$ cat src/rtl/sv_latch_share_arbiter.sv
// Round-robin owner of one shared external data latch: captures the winner's data
// for one cycle, holds ownership for HOLD_CYCLES, and services a global clear.
module sv_latch_share_arbiter #(
    parameter int NUM_REQ     = 4,
    parameter int WIDTH       = 8,
    parameter int HOLD_CYCLES = 4
) (
    input  logic                         clk,
    input  logic                         reset,
    input  logic                         clear,
    input  logic [NUM_REQ-1:0]           req,
    input  logic [NUM_REQ*WIDTH-1:0]     req_data,
    output logic [NUM_REQ-1:0]           grant,
    output logic [NUM_REQ-1:0]           ack,
    output logic                         latch_en,
    output logic                         latch_clr,
    output logic [WIDTH-1:0]             latch_din,
    output logic [$clog2(NUM_REQ)-1:0]   owner,
    output logic                         owner_valid,
    output logic                         busy
);
    localparam int IDW = $clog2(NUM_REQ);
    localparam int CW  = $clog2(HOLD_CYCLES + 1);

    typedef enum logic [1:0] {S_IDLE, S_CAPTURE, S_HOLD, S_CLEAR} state_t;

    state_t         state;
    logic [IDW-1:0] ptr;
    logic [CW-1:0]  hold_cnt;
    logic [IDW-1:0] win;
    logic [IDW-1:0] idx;
    logic           found;

    // Scan from ptr upward, wrapping, and take the first active request.
    always_comb begin
        win   = ptr;
        idx   = '0;
        found = 1'b0;
        for (int k = 0; k < NUM_REQ; k++) begin
            idx = IDW'((int'(ptr) + k) % NUM_REQ);
            if (!found && req[idx]) begin
                win   = idx;
                found = 1'b1;
            end
        end
    end

    always_ff @(posedge clk or posedge reset) begin
        if (reset) begin
            state       <= S_IDLE;
            ptr         <= '0;
            hold_cnt    <= '0;
            grant       <= '0;
            ack         <= '0;
            latch_en    <= 1'b0;
            latch_clr   <= 1'b0;
            latch_din   <= '0;
            owner       <= '0;
            owner_valid <= 1'b0;
            busy        <= 1'b0;
        end else begin
            ack       <= '0;
            latch_en  <= 1'b0;
            latch_clr <= 1'b0;
            case (state)
                S_IDLE: begin
                    if (clear) begin
                        state       <= S_CLEAR;
                        latch_clr   <= 1'b1;
                        grant       <= '0;
                        owner_valid <= 1'b0;
                        busy        <= 1'b1;
                    end else if (|req) begin
                        state     <= S_CAPTURE;
                        grant     <= NUM_REQ'(1) << win;
                        latch_din <= req_data[int'(win)*WIDTH +: WIDTH];
                        latch_en  <= 1'b1;
                        owner     <= win;
                        ptr       <= IDW'((int'(win) + 1) % NUM_REQ);
                        busy      <= 1'b1;
                    end
                end
                S_CAPTURE: begin
                    if (clear) begin
                        state       <= S_CLEAR;
                        latch_clr   <= 1'b1;
                        grant       <= '0;
                        owner_valid <= 1'b0;
                    end else begin
                        state       <= S_HOLD;
                        ack         <= grant;
                        owner_valid <= 1'b1;
                        hold_cnt    <= '0;
                    end
                end
                S_HOLD: begin
                    // Ownership lasts the full hold window regardless of req.
                    if (clear) begin
                        state       <= S_CLEAR;
                        latch_clr   <= 1'b1;
                        grant       <= '0;
                        owner_valid <= 1'b0;
                    end else if (hold_cnt == CW'(HOLD_CYCLES - 1)) begin
                        state <= S_IDLE;
                        grant <= '0;
                        busy  <= 1'b0;
                    end else begin
                        hold_cnt <= hold_cnt + 1'b1;
                    end
                end
                S_CLEAR: begin
                    state <= S_IDLE;
                    busy  <= 1'b0;
                end
                default: begin
                    state <= S_IDLE;
                    grant <= '0;
                    busy  <= 1'b0;
                end
            endcase
        end
    end
endmodule

$ cat config.mk
export PLATFORM = asap7
export DESIGN_NAME = sv_latch_share_arbiter
export DESIGN_NICKNAME = d
export VERILOG_FILES = /design/src/rtl/sv_latch_share_arbiter.sv
export SDC_FILE = /design/constraint.sdc
export NUM_CORES = 1
export LEC_CHECK = 0
export ABC_AREA = 1
export BUFFER_PORTS_ARGS = -buffer_cell BUFx2_ASAP7_75t_R
export CORE_AREA = 0.5 0.5 8.4 8.6
export CORNER = WC
export CTS_BUF_LIST = BUFx8_ASAP7_75t_R
export CTS_CLUSTER_SIZE = 8
export DETAILED_ROUTE_END_ITERATION = 8
export DIE_AREA = 0 0 8.9 9.1
export PLACE_DENSITY = 0.83
export SYNTH_ARGS = -nofsm -noshare
export SYNTH_HDL_FRONTEND = slang
export SYNTH_SLANG_ARGS = --single-unit
export TNS_END_PERCENT = 5
$ cat constraint.sdc
# times in ps, capacitances in fF
create_clock -name clk -period 610 [get_ports clk]
set_clock_uncertainty 5 [all_clocks]
set_input_delay 122 -clock clk [delete_from_list [all_inputs] [get_ports clk]]
set_output_delay 122 -clock clk [all_outputs]
set_load 2 [all_outputs]
---- After elaboration in Yosys (flattened, before gate mapping) ----
Cells that the tools add are included.
cells by class
  $add $sub $neg .......................... 5
  multiply operators ...................... 0
  div/mod/pow operators ................... 0
  order comparisons ....................... 4
  equal/unequal tests ..................... 11
  shifts and indexed selects .............. 2
  mux-type cells .......................... 44
  bitwise operators ....................... 1
  reductions and logical operators ........ 20
operator list
  kind                   number
  $shiftx A32 B6 Y8      1
  $mux W4                6
  $mux W1                19
  $mux W2                7
  $lt A2 B3 Y1 const B   4
  $pmux W4 S3            1
  $mux W3                3
  $bmux W1 S2            4
  $ne A2 B2 Y1 const B   4
  $pmux W2 S4            1
  $reduce_and A4 Y1      2
  $ne A3 B3 Y1 const B   2
  $pmux W3 S2            1
  $reduce_and A3 Y1      2
  $reduce_bool A3 Y1     2
  $add A2 B1 Y2 const B  2
  $add A2 B2 Y2 const B  2
  $eq A2 B2 Y1 const B   2
  $reduce_and A2 Y1      2
  $reduce_bool A2 Y1     2
  $reduce_or A4 Y1       1
  $shl A1 B2 Y4 const A  1
  $add A3 B1 Y3 const B  1
  $eq A3 B2 Y1 const B   1
  10 further kinds       14
word-level totals
  bits in registers ....................... 29
  bits in latches ......................... 0
  bits in writable memories ............... 0
  memory bits (read-only) ................. 0
  input port bits ......................... 39
  output and inout port bits .............. 22
  logic and storage cells ................. 98
  memories kept ........................... 0

---- Depth between registers and ports, before layout ----
Gate-level depths: netlist of the first run.
  depth after elaboration ................. 16
  depth in mapped cells ................... 14
  depth with buffers taken out ............ 12

---- Least setup slack after synthesis of the first run ----
OpenSTA, ideal clock, no wires.
  kind .................................... register to register
  from .................................... register ptr[0]
  to ...................................... register latch_din[0]
  setup time .............................. 37.0 ps
  data arrival time ....................... 511.3 ps
  data required time ...................... 568.0 ps
  path slack .............................. 56.7 ps
  cell stages (with the launch flop) ...... 15
  period minus slack after synthesis ...... 553.3 ps
  cell sequence ........................... DFFASRHQNx1 BUFx12f BUFx12f NAND2x2 OAI21x1 NAND2x2 NAND2x2 AOI21x1 OAI21x1 NAND2x2 INVx3 BUFx12f OAI21x1 NAND2x1 AOI21x1
between the ends
  cells in the longest elaborated chain, start to end .. 13
  elaborated cells between the ends (all ways) .. 24
RTL lines
  what                                                    RTL line  source
  from (decl)                                             28        logic [IDW-1:0] ptr;
  from (signal assigned)                                  79        ptr <= IDW'((int'(win) + 1) % NUM_REQ);
  branches (longest 11 deep; another with $add A2 B1 Y2)  -
  $mux W2 (*)                                             41        if (!found && req[idx]) begin
  $shiftx A32 B6 Y8 (*)                                   76        latch_din <= req_data[int'(win)*WIDTH +: WIDTH];
  to (signal assigned)                                    76
  to (decl)                                               17        output logic [WIDTH-1:0] latch_din,
Mark *: on every way between the ends. The select of a mux whose other input is x is not followed.
A chain may end at the register's enable or synchronous reset.

---- Worst setup path in the final report of the first run ----
Same ends and word-level chain as after synthesis.

==> results of run 1 <==
## registers in the layout, indices dropped and copies added (netlist names)
signal,flops
latch_clr,1
ack,4
latch_en,1
grant,4
owner,2
state,2
latch_din,8
ptr,2
owner_valid,1
hold_cnt,3
busy,1
## how the worst max path moves through the flow
stage	cells after the start	slack [ps]	to
finish	12	43	latch_din[0]$_DFFE_PP0P_
global placement	12	40	latch_din[0]$_DFFE_PP0P_
global route	12	16	latch_din[0]$_DFFE_PP0P_
floorplan	14	57	latch_din[0]$_DFFE_PP0P_
CTS	12	45	latch_din[0]$_DFFE_PP0P_
detailed placement	12	33	latch_din[0]$_DFFE_PP0P_
## stage by stage
stage	power [mW]	cells	util, %
final	0.427	431	69.1
after global routing	0.447	431	69.1
after CTS	0.429	431	69.1
after detailed placement	0.390	423	67.3
after global placement	0.387	423	67.3
after floorplan	0.360	308	-
## metal layers
layer / GRT usage [%] / vias to the layer above
M1: - / 1029
M6: 0 / 0
M4: 2.47 / 44
M3: 19.9 / 108
M2: 22.3 / 1299
M5: 2.93 / 0
M7: 0 / -
## cell usage in the layout (no fill, tap or decap)
cell type	instances
INVx5_ASAP7_75t_R	1
OA211x2_ASAP7_75t_R	1
AOI21x1_ASAP7_75t_R	41
INVx3_ASAP7_75t_R	4
BUFx2_ASAP7_75t_R	65
OA21x2_ASAP7_75t_R	2
NOR3x1_ASAP7_75t_R	4
DFFASRHQNx1_ASAP7_75t_R	29
BUFx8_ASAP7_75t_R	5
BUFx6f_ASAP7_75t_R	1
NAND3x1_ASAP7_75t_R	2
NAND2x1_ASAP7_75t_R	32
AO32x1_ASAP7_75t_R	1
TIEHIx1_ASAP7_75t_R	29
INVx2_ASAP7_75t_R	3
OAI21x1_ASAP7_75t_R	37
AND3x1_ASAP7_75t_R	1
OR3x1_ASAP7_75t_R	1
NOR2x2_ASAP7_75t_R	2
XOR2x2_ASAP7_75t_R	1
AO21x1_ASAP7_75t_R	5
XNOR2x1_ASAP7_75t_R	1
INVx1_ASAP7_75t_R	49
OR4x1_ASAP7_75t_R	1
NAND2x2_ASAP7_75t_R	8
NOR2x1_ASAP7_75t_R	36
BUFx3_ASAP7_75t_R	1
AND2x2_ASAP7_75t_R	10
## critical path, stage by stage (launching register included)
cell and delay, ps:
DFFASRHQNx1_ASAP7_75t_R 95, BUFx6f_ASAP7_75t_R 53, INVx5_ASAP7_75t_R 33, NAND2x1_ASAP7_75t_R 20
AOI21x1_ASAP7_75t_R 26, NOR2x2_ASAP7_75t_R 41, INVx2_ASAP7_75t_R 31, AOI21x1_ASAP7_75t_R 34
NAND2x1_ASAP7_75t_R 82, AOI21x1_ASAP7_75t_R 38, NOR2x1_ASAP7_75t_R 25, AOI21x1_ASAP7_75t_R 24
AOI21x1_ASAP7_75t_R 21
## cell families after synthesis
family	Yosys count	share of synthesized area, %
other cells	1	0.126
xor+xnor	2	0.967
flops	29	31.7
buf+inv	64	11.0
compound gates	87	28.8
simple gates	97	27.5
## area by class of cell
cell class / instances / area [sq um] / area share, %
sequential: 29 / 11.0 / 26.0
tie: 29 / 1.27 / 3.00
tap: 58 / 1.69 / 3.99
timing repair buffer: 67 / 4.97 / 11.7
multi-input combinational: 186 / 19.8 / 46.8
clock inverter: 3 / 0.204 / 0.482
clock buffer: 5 / 0.875 / 2.07
inverter: 54 / 2.51 / 5.92
## where the power goes
part | internal, mW | total, mW | switching (mW)
clock | 0.0231 | 0.0394 | 0.0162
sequential | 0.0665 | 0.0773 | 0.0108
combinational | 0.106 | 0.310 | 0.204
## cells in the mapped netlist
cell type / count / area [sq um]
TIEHIx1_ASAP7_75t_R: 1 / 0.0437
OR3x1_ASAP7_75t_R: 1 / 0.0875
BUFx12f_ASAP7_75t_R: 3 / 0.787
BUFx3_ASAP7_75t_R: 1 / 0.0875
XOR2x2_ASAP7_75t_R: 1 / 0.160
XNOR2x1_ASAP7_75t_R: 1 / 0.175
AO32x1_ASAP7_75t_R: 1 / 0.117
OA21x2_ASAP7_75t_R: 2 / 0.204
AND3x1_ASAP7_75t_R: 1 / 0.0875
INVx2_ASAP7_75t_R: 1 / 0.0583
NOR3x1_ASAP7_75t_R: 4 / 0.642
OR4x1_ASAP7_75t_R: 1 / 0.102
AND2x2_ASAP7_75t_R: 10 / 0.875
INVx5_ASAP7_75t_R: 1 / 0.102
BUFx2_ASAP7_75t_R: 6 / 0.437
DFFASRHQNx1_ASAP7_75t_R: 29 / 11.0
INVx3_ASAP7_75t_R: 2 / 0.146
NOR2x1_ASAP7_75t_R: 36 / 3.15
AOI21x1_ASAP7_75t_R: 41 / 4.78
OAI21x1_ASAP7_75t_R: 37 / 4.32
INVx1_ASAP7_75t_R: 50 / 2.19
NOR2x2_ASAP7_75t_R: 2 / 0.292
NAND2x1_ASAP7_75t_R: 32 / 2.80
AO21x1_ASAP7_75t_R: 5 / 0.437
NAND2x2_ASAP7_75t_R: 8 / 1.17
OA211x2_ASAP7_75t_R: 1 / 0.117
NAND3x1_ASAP7_75t_R: 2 / 0.321
==> results.env, run 1 <==
FINAL-HOLD-VIOLATION-COUNT=0
HOLD_PATH.CLASS='reg -> reg'
CP_MAX_FO=19
WORST-R2R-CELL-COUNT=12
FINALSETUPTNS_PS=0
POST-ROUTE-MIN-PERIOD_PS=567
YOSYSUNIQUECELLTYPES=27
PLACEMENT_ROWS=29
CTS_HOLD_BUFFERS=0
EFFECTIVE_UTILIZATION_AT_FLOORPLAN_PCT=56.6
MAX_SLEW.WORST_PIN.SLEW_PS=192
WORST_CASE_SETUP_MARGIN_IN_THE_FINAL_LAYOUT_PS=42.8
REPORT.FINAL.SLEW_VIOL_COUNT=0
REMAINING_DRC_ERRORS=0
M3ROUTEDLENGTH_MICRONS=283
CLOCK.FMAX_MHz=1760
CTS.REPAIR.RESIZED=0
FIRST_DRT_PASS_ITERATION_COUNT=2
NETLIST_AREA_SQ_UM=34.7
ROUTE.LAYER.M2.WL_MICRONS=219
VIA_COUNT=2480
RSZ0062_AT_GRT='false'
CTS.SINK_COUNT=29
CRITICAL_PATH_ARRIVAL_PS=596
NUMBER_OF_FILL_CELLS=348
CRIT_START='ptr[0]$_DFFE_PP0P_'
TRACK_USAGE_PCT=9.76
CTS.REPAIR_TIMING.SETUP_BUFFER_COUNT=0
SYN-INSTANCE-COUNT=280
R2R-START='ptr[0]$_DFFE_PP0P_'
POST_ROUTE_CELLS_DRIVE_ABOVE_1_SHARE_PCT=27.9
IO_BUFFER_COUNT=60
CORE-AREA_SQ_UM=61.3
TOP_LEVEL_PORTS=61
DRC_MARKER_COUNT_FROM_THE_FIRST_DETAILED_ROUTE_ITERATION=22
TOP_LAYER='M5'
CLKLATENCYLATEPIN_PS=65
CELLS_ON_WORST_HOLD_PATH=1
SETUP.WORST_PATH.CLASS='reg -> reg'
CTS_MADE_BUFFERS=5
CRIT_REQUIRED_PS=639
YOSYSWARNINGCOUNT=1
REGTOREGENDPOINT='latch_din[0]$_DFFE_PP0P_'
WHS_ENDPOINT='owner[1]$_DFFE_PP0P_'
ANT_NETS=0
NUMBER_OF_GLOBAL_ROUTE_VIAS_BEFORE_REPAIR=2417
CLOCK-ROOT-BUFFER='BUFx8_ASAP7_75t_R'
HOLD_SLACK_PS=77.6
SETUP_VIOL=0
GRT_START_MAX_NET_PINS=30
GLOBAL_ROUTE.OVERFLOW_TOTAL=0
STATUS='completed'
POSTPLACECELLAREA_SQ_UM=41.3
SYNTH.YOSYS.SEQ_AREA_SHARE_PCT=31.7
FIN_NETS=411
WL_M4_MICRONS=46
REG2REG_SLACK_PS=43
NUM_ANTENNA_CELLS=0
FINALCRITPERIODSHARE_PCT=93.0
SYN_AREA_PER_CELL_SQ_UM=0.124
CTS_TREE='done'
HP-START='owner[1]$_DFFE_PP0P_'
FINAL_WEIGHTED_CONGESTION_OF_ROUTABILITY_DRIVEN_GLOBAL_PLACEMENT=0.529
POWER_DENSITY_nW_PER_UM2=10100
DRV_CAP=0
SETUP.WORST_PATH.START_CLASS='register'
DIE_H_MICRONS=9.10
POST_DRT_WL_PER_CELL_MICRONS=1.35
CHIPWIDTH_MICRONS=8.90
CTS_HTREE_LEVELS=2
LEAKAGE_nW=395
AREA_DELTA_SYNTH_FINAL_PCT=22.1
AREA_OF_THE_DIE_SQ_UM=81.0
CTS.PATH.MAX_BUFFERS=2
PRE_CTS_WS_PS=33.0
RELSLEWSLACK_PCT=40.0
CLK_PIN_SLEW_WORST_PATHS_PS=20
PLACE_HPWL_MICRONS=493
SYNTH_SEQ_CELLS=29
POSTLAYOUTCELLAREA_SQ_UM=42.3
TOTALWIRELENGTH_MICRONS=580
VIAS_PER_STD_CELL=5.75
WORST_IR_DROP_VDD_uV=3300
CRITPATHCAPTURETYPE='register'
GRT_FIRST_PASS_WIRELENGTH_MICRONS=1000
Power figures use the tool's default switching activity.
==> run 2, diff against run 1 <==
ABC_AREA = not set   (was 1)
CORE_AREA = 0.5 0.5 7.7 7.9   (was 0.5 0.5 8.4 8.6)
DIE_AREA = 0 0 8.2 8.4   (was 0 0 8.9 9.1)
PLACE_DENSITY = 0.81   (was 0.83)
REMOVE_ABC_BUFFERS = 1   (was not set)
==> run 2 against run 1 <==
Net effect: utilization is 5.8 points lower; maximum frequency is 16% higher; non-clock buffer count shrank 3; register-to-register slack better by 78 ps; critical path type unchanged; global-route usage decreased by 1.1 points; largest cell class unchanged; first-iteration DRC count grew to 2.9 times the previous value; die area shrank 15%; clock power increased by 4%.
==> results.env, run 2 <==
SYN_AREA_PER_CELL_SQ_UM=0.141  # +14%
FINAL_WEIGHTED_CONGESTION_OF_ROUTABILITY_DRIVEN_GLOBAL_PLACEMENT=0.520  # -1.6%
CRITICAL_PATH_ARRIVAL_PS=520  # -76 ps
YOSYSUNIQUECELLTYPES=28  # +3.7%
SEQ_POWER_SHARE_PCT=32.7  # +15 points
PLACE_HPWL_MICRONS=357  # -28%
FIRST_DRT_PASS_ITERATION_COUNT=4  # +2
POST_DRT_WL_PER_CELL_MICRONS=1.49  # +11%
NUM_ANTENNA_CELLS=0  # unchanged
CTS.SINK_COUNT=29  # unchanged
CRITICAL_PATH.SLOWEST_CELL='DFFASRHQNx1_ASAP7_75t_R'
CRIT_START='ptr[1]$_DFFE_PP0P_'
REPORT.FINAL.SLEW_VIOL_COUNT=0  # unchanged
REG_TOP3='latch_din: 8 flops, ack: 4 flops, grant: 4 flops'
IO_BUFFER_COUNT=60  # unchanged
FINALSETUPTNS_PS=0  # unchanged
FINAL-HOLD-VIOLATION-COUNT=0  # unchanged
CRIT_REQUIRED_PS=642  # +2 ps
INTERNAL_POWER_mW=0.143  # -27%
ROUTE.LAYER.M2.WL_MICRONS=165  # -25%
STATUS='completed'
WORST_PATH_MOST_REPEATED_CELL='AO221x1_ASAP7_75t_R'
RSZ0062_AT_GRT='false'
YOSYSWARNINGCOUNT=1  # unchanged
SETUP_VIOL=0  # unchanged
NUMBER_OF_GLOBAL_ROUTE_VIAS_BEFORE_REPAIR=1826  # -24%
POWER.SWITCHING_mW=0.0839  # -64%
CP_CELL_SEQUENCE='INVx1, BUFx2, NAND2x1, AO221x1, AO221x1, OA211x2'
FINALCRITPERIODSHARE_PCT=80.1  # -13 points
DRC_MARKER_COUNT_FROM_THE_FIRST_DETAILED_ROUTE_ITERATION=64  # +190%
NET_SWITCHING_SHARE_OF_THE_TOTAL_POWER_PCT=36.9  # -17 points
CTS_HOLD_BUFFERS=0  # unchanged
AREA_DELTA_SYNTH_FINAL_PCT=23.4
POWER_DENSITY_nW_PER_UM2=6910  # -31%
WHS_ENDPOINT='grant[0]$_DFFE_PP0P_'
CLOCK.FMAX_MHz=2050  # +16%
REGTOREGENDPOINT='latch_din[1]$_DFFE_PP0P_'
PROPORTION_OF_POWER_DRAWN_BY_COMBINATIONAL_GATES_PCT=49.2  # -23 points
EFFECTIVE_UTILIZATION_AT_FLOORPLAN_PCT=51.2  # -5.3 points
LEAKAGE_nW=303  # -23%
SETUP.WORST_PATH.CLASS='reg -> reg'
RELSLEWSLACK_PCT=37.8  # -2.2 points
LARGEST_REG_FLOPS=8  # unchanged
GRT_START_MAX_NET_PINS=30  # unchanged
CHIPWIDTH_MICRONS=8.20  # -7.9%
SYNTH.YOSYS.SEQ_AREA_SHARE_PCT=41.3  # +9.6 points
TRACK_USAGE_PCT=8.64  # -1.1 points
TOTALWIRELENGTH_MICRONS=476  # -18%
YOSYSTOPAREACELL='DFFASRHQNx1_ASAP7_75t_R'
VIAS_PER_STD_CELL=6.28  # +9.2%
CLKLATENCYLATEPIN_PS=65  # about the same
ANT_NETS=0  # unchanged
CTS.PATH.MAX_BUFFERS=2  # unchanged
CLOCK-ROOT-BUFFER='BUFx8_ASAP7_75t_R'
CP_MAX_FO=18  # -1
CELLS_ON_WORST_HOLD_PATH=1  # unchanged
NETLIST_AREA_SQ_UM=26.6  # -23%
WL_M4_MICRONS=45  # -2.2%
GLOBAL_ROUTE.OVERFLOW_TOTAL=0  # unchanged
M3ROUTEDLENGTH_MICRONS=231  # -18%
AREA_OF_THE_DIE_SQ_UM=68.9  # -15%
CTS.REPAIR.RESIZED=0  # unchanged
CRITPATHCAPTURETYPE='register'
FINALCOREUTILIZATION_PCT=63.2  # -5.8 points
R2R-START='ptr[1]$_DFFE_PP0P_'
HOLD_PATH.CLASS='reg -> reg'
POST-ROUTE-MIN-PERIOD_PS=489  # -78.3 ps
LAYOUT_COMMONEST_CELL='BUFx2_ASAP7_75t_R'
SYN-INSTANCE-COUNT=189  # -33%
SYNTH_FF_TYPE='DFFASRHQNx1_ASAP7_75t_R'
DRV_CAP=0  # unchanged
WORST-R2R-CELL-COUNT=6  # -6
POSTSYNTH.ASYNCRESETSHARE_PCT=100  # unchanged
SYNTH_SEQ_CELLS=29  # unchanged
CTS_TREE='done'
CLK_PIN_SLEW_WORST_PATHS_PS=19  # about the same
CLOCK_POWER_SHARE_PCT=18.1  # +8.9 points
SETUP.WORST_PATH.START_CLASS='register'
PLACEMENT_ROWS=27  # -6.9%
SYNTH_TOP_CELLS_BY_AREA='DFFASRHQNx1_ASAP7_75t_R, AO221x1_ASAP7_75t_R, OA21x2_ASAP7_75t_R, BUFx6f_ASAP7_75t_R, INVx1_ASAP7_75t_R'
DIE_H_MICRONS=8.40  # -7.7%
WORST_IR_DROP_VDD_uV=1590  # -52%
GRT_FIRST_PASS_WIRELENGTH_MICRONS=747  # -26%
FIN_NETS=305  # -26%
NETLIST.AREA_LEADER.SHARE_PCT=41.3  # +9.6 points
POST_SYNTH_MOST_FREQUENT_CELLS='DFFASRHQNx1_ASAP7_75t_R, INVx1_ASAP7_75t_R, OA21x2_ASAP7_75t_R'
LAYOUT_COMMON_CELLS='BUFx2_ASAP7_75t_R, INVx1_ASAP7_75t_R, DFFASRHQNx1_ASAP7_75t_R, TIEHIx1_ASAP7_75t_R, OA21x2_ASAP7_75t_R'
MAX_SLEW.WORST_PIN.SLEW_PS=199  # +7.01 ps
REMAINING_DRC_ERRORS=0  # unchanged
VIA_COUNT=2011  # -19%
TOP_LEVEL_PORTS=61  # unchanged
CTS_MADE_BUFFERS=5  # unchanged
WORST_PATH_LARGEST_CELL_DELAY_PS=114  # +19 ps
LARGEST_REGISTER='latch_din'
CORE-AREA_SQ_UM=52.0  # -15%
CTS.REPAIR_TIMING.SETUP_BUFFER_COUNT=0  # unchanged
REG2REG_SLACK_PS=121  # +78 ps
CTS_HTREE_LEVELS=2  # unchanged
HP-START='grant[0]$_DFFE_PP0P_'
POST_ROUTE_CELLS_DRIVE_ABOVE_1_SHARE_PCT=41.7  # +14 points
## run 2: cell count changes in the layout (fill, tap and decap cells not counted), moves of 4 or more
cell                 delta
AOI21x1_ASAP7_75t_R    -36
OAI21x1_ASAP7_75t_R    -36
NAND2x1_ASAP7_75t_R    -30
NOR2x1_ASAP7_75t_R     -26
OA21x2_ASAP7_75t_R     +22
INVx1_ASAP7_75t_R      -20
AO221x1_ASAP7_75t_R    +19
NAND2x2_ASAP7_75t_R     -8
OA211x2_ASAP7_75t_R     +8
AO21x1_ASAP7_75t_R      +7
AND2x2_ASAP7_75t_R      -6
INVx3_ASAP7_75t_R       -4
OAI22x1_ASAP7_75t_R     +4
## run 2: how the worst max path moves through the flow
stage	cells past startpoint	to	slack, ps
6_report	6	latch_din[1]$_DFFE_PP0P_	121
5_1_grt	6	latch_din[4]$_DFFE_PP0P_	108
4_1_cts	6	latch_din[4]$_DFFE_PP0P_	125
3_5_place_dp	6	latch_din[1]$_DFFE_PP0P_	110
3_3_place_gp	6	latch_din[5]$_DFFE_PP0P_	118
2_1_floorplan	5	latch_din[0]$_DFFE_PP0P_	110
## run 2: worst max-delay path, delay by kind of cell, from the launching register on
family	cells	cell delay [ps]
flops	1	114
buf+inv	2	95
compound gates	3	193
simple gates	1	52
## run 2: cell type report
class | count | area [sq um]
timing repair buffer | 64 | 4.67
sequential | 29 | 11.0
tap | 54 | 1.57
tie | 29 | 1.27
inverter | 30 | 1.34
multi-input combinational | 107 | 11.9
fill | 286 | 19.1
clock buffer | 6 | 1.05
clock inverter | 1 | 0.0437
## run 2: logic make-up (layout without fill, tap and decap cells)
kind of cell | Yosys count | after routing | synth area share, %
other | 1 | 29 | 0.164
AOI/OAI and AO/OA | 78 | 78 | 34.3
DFF | 29 | 29 | 41.3
xor gates and xnor gates | 1 | 1 | 0.602
and+or+nand+nor | 28 | 28 | 9.86
buffers and inverters | 52 | 101 | 13.8
## run 2: metal layers
metal,share of wire [%],track usage (%),up-vias
M6,0,0,0
M2,35,18.9,1025
M5,6.9,4.26,0
M1,-,-,784
M7,0,0,-
M3,49,16.7,152
M4,9.5,2.77,50
## run 2: metrics by stage
| step | cell area [sq um] | std cells | worst slack [ps] | power [mW] | hold slack, ps |
|---|---|---|---|---|---|
| floorplan | 25.5 | 195 | 110 | 0.158 | 75.6 |
| global placement | 31.8 | 313 | 118 | 0.185 | 78.9 |
| detailed placement | 31.8 | 313 | 110 | 0.187 | 78.3 |
| CTS | 32.8 | 320 | 125 | 0.228 | 79.1 |
| global route | 32.8 | 320 | 108 | 0.236 | 83.1 |
| finish | 32.8 | 320 | 121 | 0.227 | 78.9 |
## run 2: power groups by stage
stage	clock, mW	sequential [mW]	combinational, mW
2_1_floorplan	0	0.0779	0.0805
3_3_place_gp	0	0.0748	0.111
3_5_place_dp	0	0.0751	0.112
4_1_cts	0.0414	0.0743	0.112
5_1_grt	0.0430	0.0752	0.117
6_report	0.0411	0.0742	0.112
==> run 3, diff against run 2 <==
clock period = 470 ps   (was 610 ps; I/O delays follow)
==> run 3 against run 2 <==
Net effect: global-route usage up 0.74 points; via count grew 3.4%; count of clock-buffer cells in the layout unchanged; total power up 32%; maximum frequency up 12%; final cell count increased by 1.6%; cell area is 1.2% higher; register-to-register slack got worse by 89 ps.
==> results.env, run 3 (synthesis results as in run 2) <==
STATUS='completed'
CLOCK-ROOT-BUFFER='BUFx8_ASAP7_75t_R'
RELSLEWSLACK_PCT=40.9  # +3.1 points
CTS_MADE_BUFFERS=5  # unchanged
LAYOUT_COMMON_CELLS='BUFx2_ASAP7_75t_R, INVx1_ASAP7_75t_R, DFFASRHQNx1_ASAP7_75t_R, TIEHIx1_ASAP7_75t_R, OA21x2_ASAP7_75t_R'
FIRST_DRT_PASS_ITERATION_COUNT=3  # -1
POSTPLACECELLAREA_SQ_UM=32.1  # +1.2%
CTS.PATH.MAX_BUFFERS=2  # unchanged
HOLD_PATH.CLASS='in -> async'
POWER_DENSITY_nW_PER_UM2=8990  # +30%
DRV_CAP=0  # unchanged
FINAL_WEIGHTED_CONGESTION_OF_ROUTABILITY_DRIVEN_GLOBAL_PLACEMENT=0.527  # +1.2%
EFFECTIVE_UTILIZATION_AT_FLOORPLAN_PCT=51.2  # unchanged
POST_ROUTE_CELLS_DRIVE_ABOVE_1_SHARE_PCT=43.2  # +1.4 points
CP_MAX_FO=11  # -7
DIE_H_MICRONS=8.40  # unchanged
POST_DRT_WL_PER_CELL_MICRONS=1.54  # +3.8%
DRC_MARKER_COUNT_FROM_THE_FIRST_DETAILED_ROUTE_ITERATION=32  # -50%
SETUP.WORST_PATH.START_CLASS='register'
FIN_NETS=310  # +1.6%
WORST_IR_DROP_VDD_uV=1930  # +22%
FINALCOREUTILIZATION_PCT=64.0  # +0.79 points
LARGEST_REGISTER='latch_din'
GRT_FIRST_PASS_WIRELENGTH_MICRONS=805  # +7.8%
NUMBER_OF_FILL_CELLS=306  # +7.0%
VIA_COUNT=2080  # +3.4%
TOTALWIRELENGTH_MICRONS=502  # +5.5%
CTS.SINK_COUNT=29  # unchanged
POST-ROUTE-MIN-PERIOD_PS=438  # -51.3 ps
POSTLAYOUTCELLAREA_SQ_UM=33.3  # +1.2%
NUMBER_OF_GLOBAL_ROUTE_VIAS_BEFORE_REPAIR=1991  # +9.0%
SETUP.WORST_PATH.CLASS='reg -> reg'
CLOCK.FMAX_MHz=2290  # +12%
GLOBAL_ROUTE.OVERFLOW_TOTAL=0  # unchanged
CRITICAL_PATH_ARRIVAL_PS=468  # -52 ps
LEAKAGE_nW=310  # +2.2%
SETUP_VIOL=0  # unchanged
RSZ0062_AT_GRT='false'
CLKLATENCYLATEPIN_PS=65  # about the same
CORE-AREA_SQ_UM=52.0  # unchanged
REPORT.FINAL.SLEW_VIOL_COUNT=0  # unchanged
CTS_HTREE_LEVELS=2  # unchanged
LAYOUT_COMMONEST_CELL='BUFx2_ASAP7_75t_R'
TOP_LEVEL_PORTS=61  # unchanged
PLACE_HPWL_MICRONS=391  # +9.6%
PLACEMENT_ROWS=27  # unchanged
CLK_PIN_SLEW_WORST_PATHS_PS=19  # about the same
GRT_START_MAX_NET_PINS=30  # unchanged
NUM_ANTENNA_CELLS=0  # unchanged
MAX_SLEW.WORST_PIN.SLEW_PS=189  # -9.97 ps
AREA_DELTA_SYNTH_FINAL_PCT=24.9
ANT_NETS=0  # unchanged
CRIT_REQUIRED_PS=500  # -141 ps
FINALCRITPERIODSHARE_PCT=93.1  # +13 points
REMAINING_DRC_ERRORS=0  # unchanged
FINAL-HOLD-VIOLATION-COUNT=0  # unchanged
AREA_OF_THE_DIE_SQ_UM=68.9  # unchanged
TRACK_USAGE_PCT=9.38  # +0.74 points
IO_BUFFER_COUNT=60  # unchanged
CHIPWIDTH_MICRONS=8.20  # unchanged
CTS_TREE='done'
CRITPATHCAPTURETYPE='register'
VIAS_PER_STD_CELL=6.40  # +1.8%
REG_TOP3='latch_din: 8 flops, ack: 4 flops, grant: 4 flops'
LARGEST_REG_FLOPS=8  # unchanged
## run 3: path summary, 6_finish.rpt
path,from,endpoint,slack (ps),cells past startpoint
min in group clk,clear,latch_clr$_DFF_PP0_,78,2
max in group asynchronous,reset,latch_din[4]$_DFFE_PP0P_,350,2
min,reset,ack[0]$_DFF_PP0_,74,2
max,ptr[0]$_DFFE_PP0P_,latch_din[2]$_DFFE_PP0P_,32,5
max reg2reg,ptr[0]$_DFFE_PP0P_,latch_din[2]$_DFFE_PP0P_,32,5
min reg2reg,grant[3]$_DFFE_PP0P_,grant[3]$_DFFE_PP0P_,81,1
## run 3: per-stage QoR
stage                     instances  hold WS [ps]  setup slack, ps  TNS [ps]  total power, mW
after floorplan                 195          75.6            -30.3      -256            0.206
after global placement          318          79.4             11.8         0            0.245
after detailed placement        318          79.9             10.4         0            0.247
after CTS                       325          74.9             14.1         0            0.299
after global routing            325          76.7             25.5         0            0.310
final                           325          73.5             32.4         0            0.299
## run 3: final cells by class
| type | count | area (sq um) | share of cell area, % |
|---|---|---|---|
| multi-input combinational | 107 | 11.9 | 35.9 |
| sequential | 29 | 11.0 | 33.1 |
| timing repair buffer | 69 | 5.06 | 15.2 |
| tap | 54 | 1.57 | 4.73 |
| inverter | 30 | 1.34 | 4.03 |
| tie | 29 | 1.27 | 3.81 |
| clock buffer | 6 | 1.05 | 3.16 |
| clock inverter | 1 | 0.0437 | 0.132 |
## run 3: repair_timing
item	in CTS	in global routing
hold endpoints to repair	0	0
hold buffers	0	0
resized for setup	0	1
setup buffers	0	0
setup endpoints to repair	0	8
## run 3: power breakdown
part	internal, mW	switching, mW
sequential	0.0824	0.0136
clock	0.0341	0.0191
combinational	0.0719	0.0776
## run 3: worst max-delay path: stages, from the launching register on
cell                     delay (ps)
DFFASRHQNx1_ASAP7_75t_R         116
AO21x1_ASAP7_75t_R               46
AO221x1_ASAP7_75t_R              61
NAND3x1_ASAP7_75t_R              81
AO221x1_ASAP7_75t_R              59
OA211x2_ASAP7_75t_R              39
## run 3: per-layer routing
| layer | GRT usage (%) | vias to the layer above | routed length [microns] |
|---|---|---|---|
| M6 | 0 | 0 | 0 |
| M5 | 4.06 | 0 | 33 |
| M4 | 2.71 | 51 | 37 |
| M2 | 18.5 | 1113 | 161 |
| M1 | - | 794 | - |
| M7 | 0 | - | 0 |
| M3 | 20.5 | 122 | 270 |
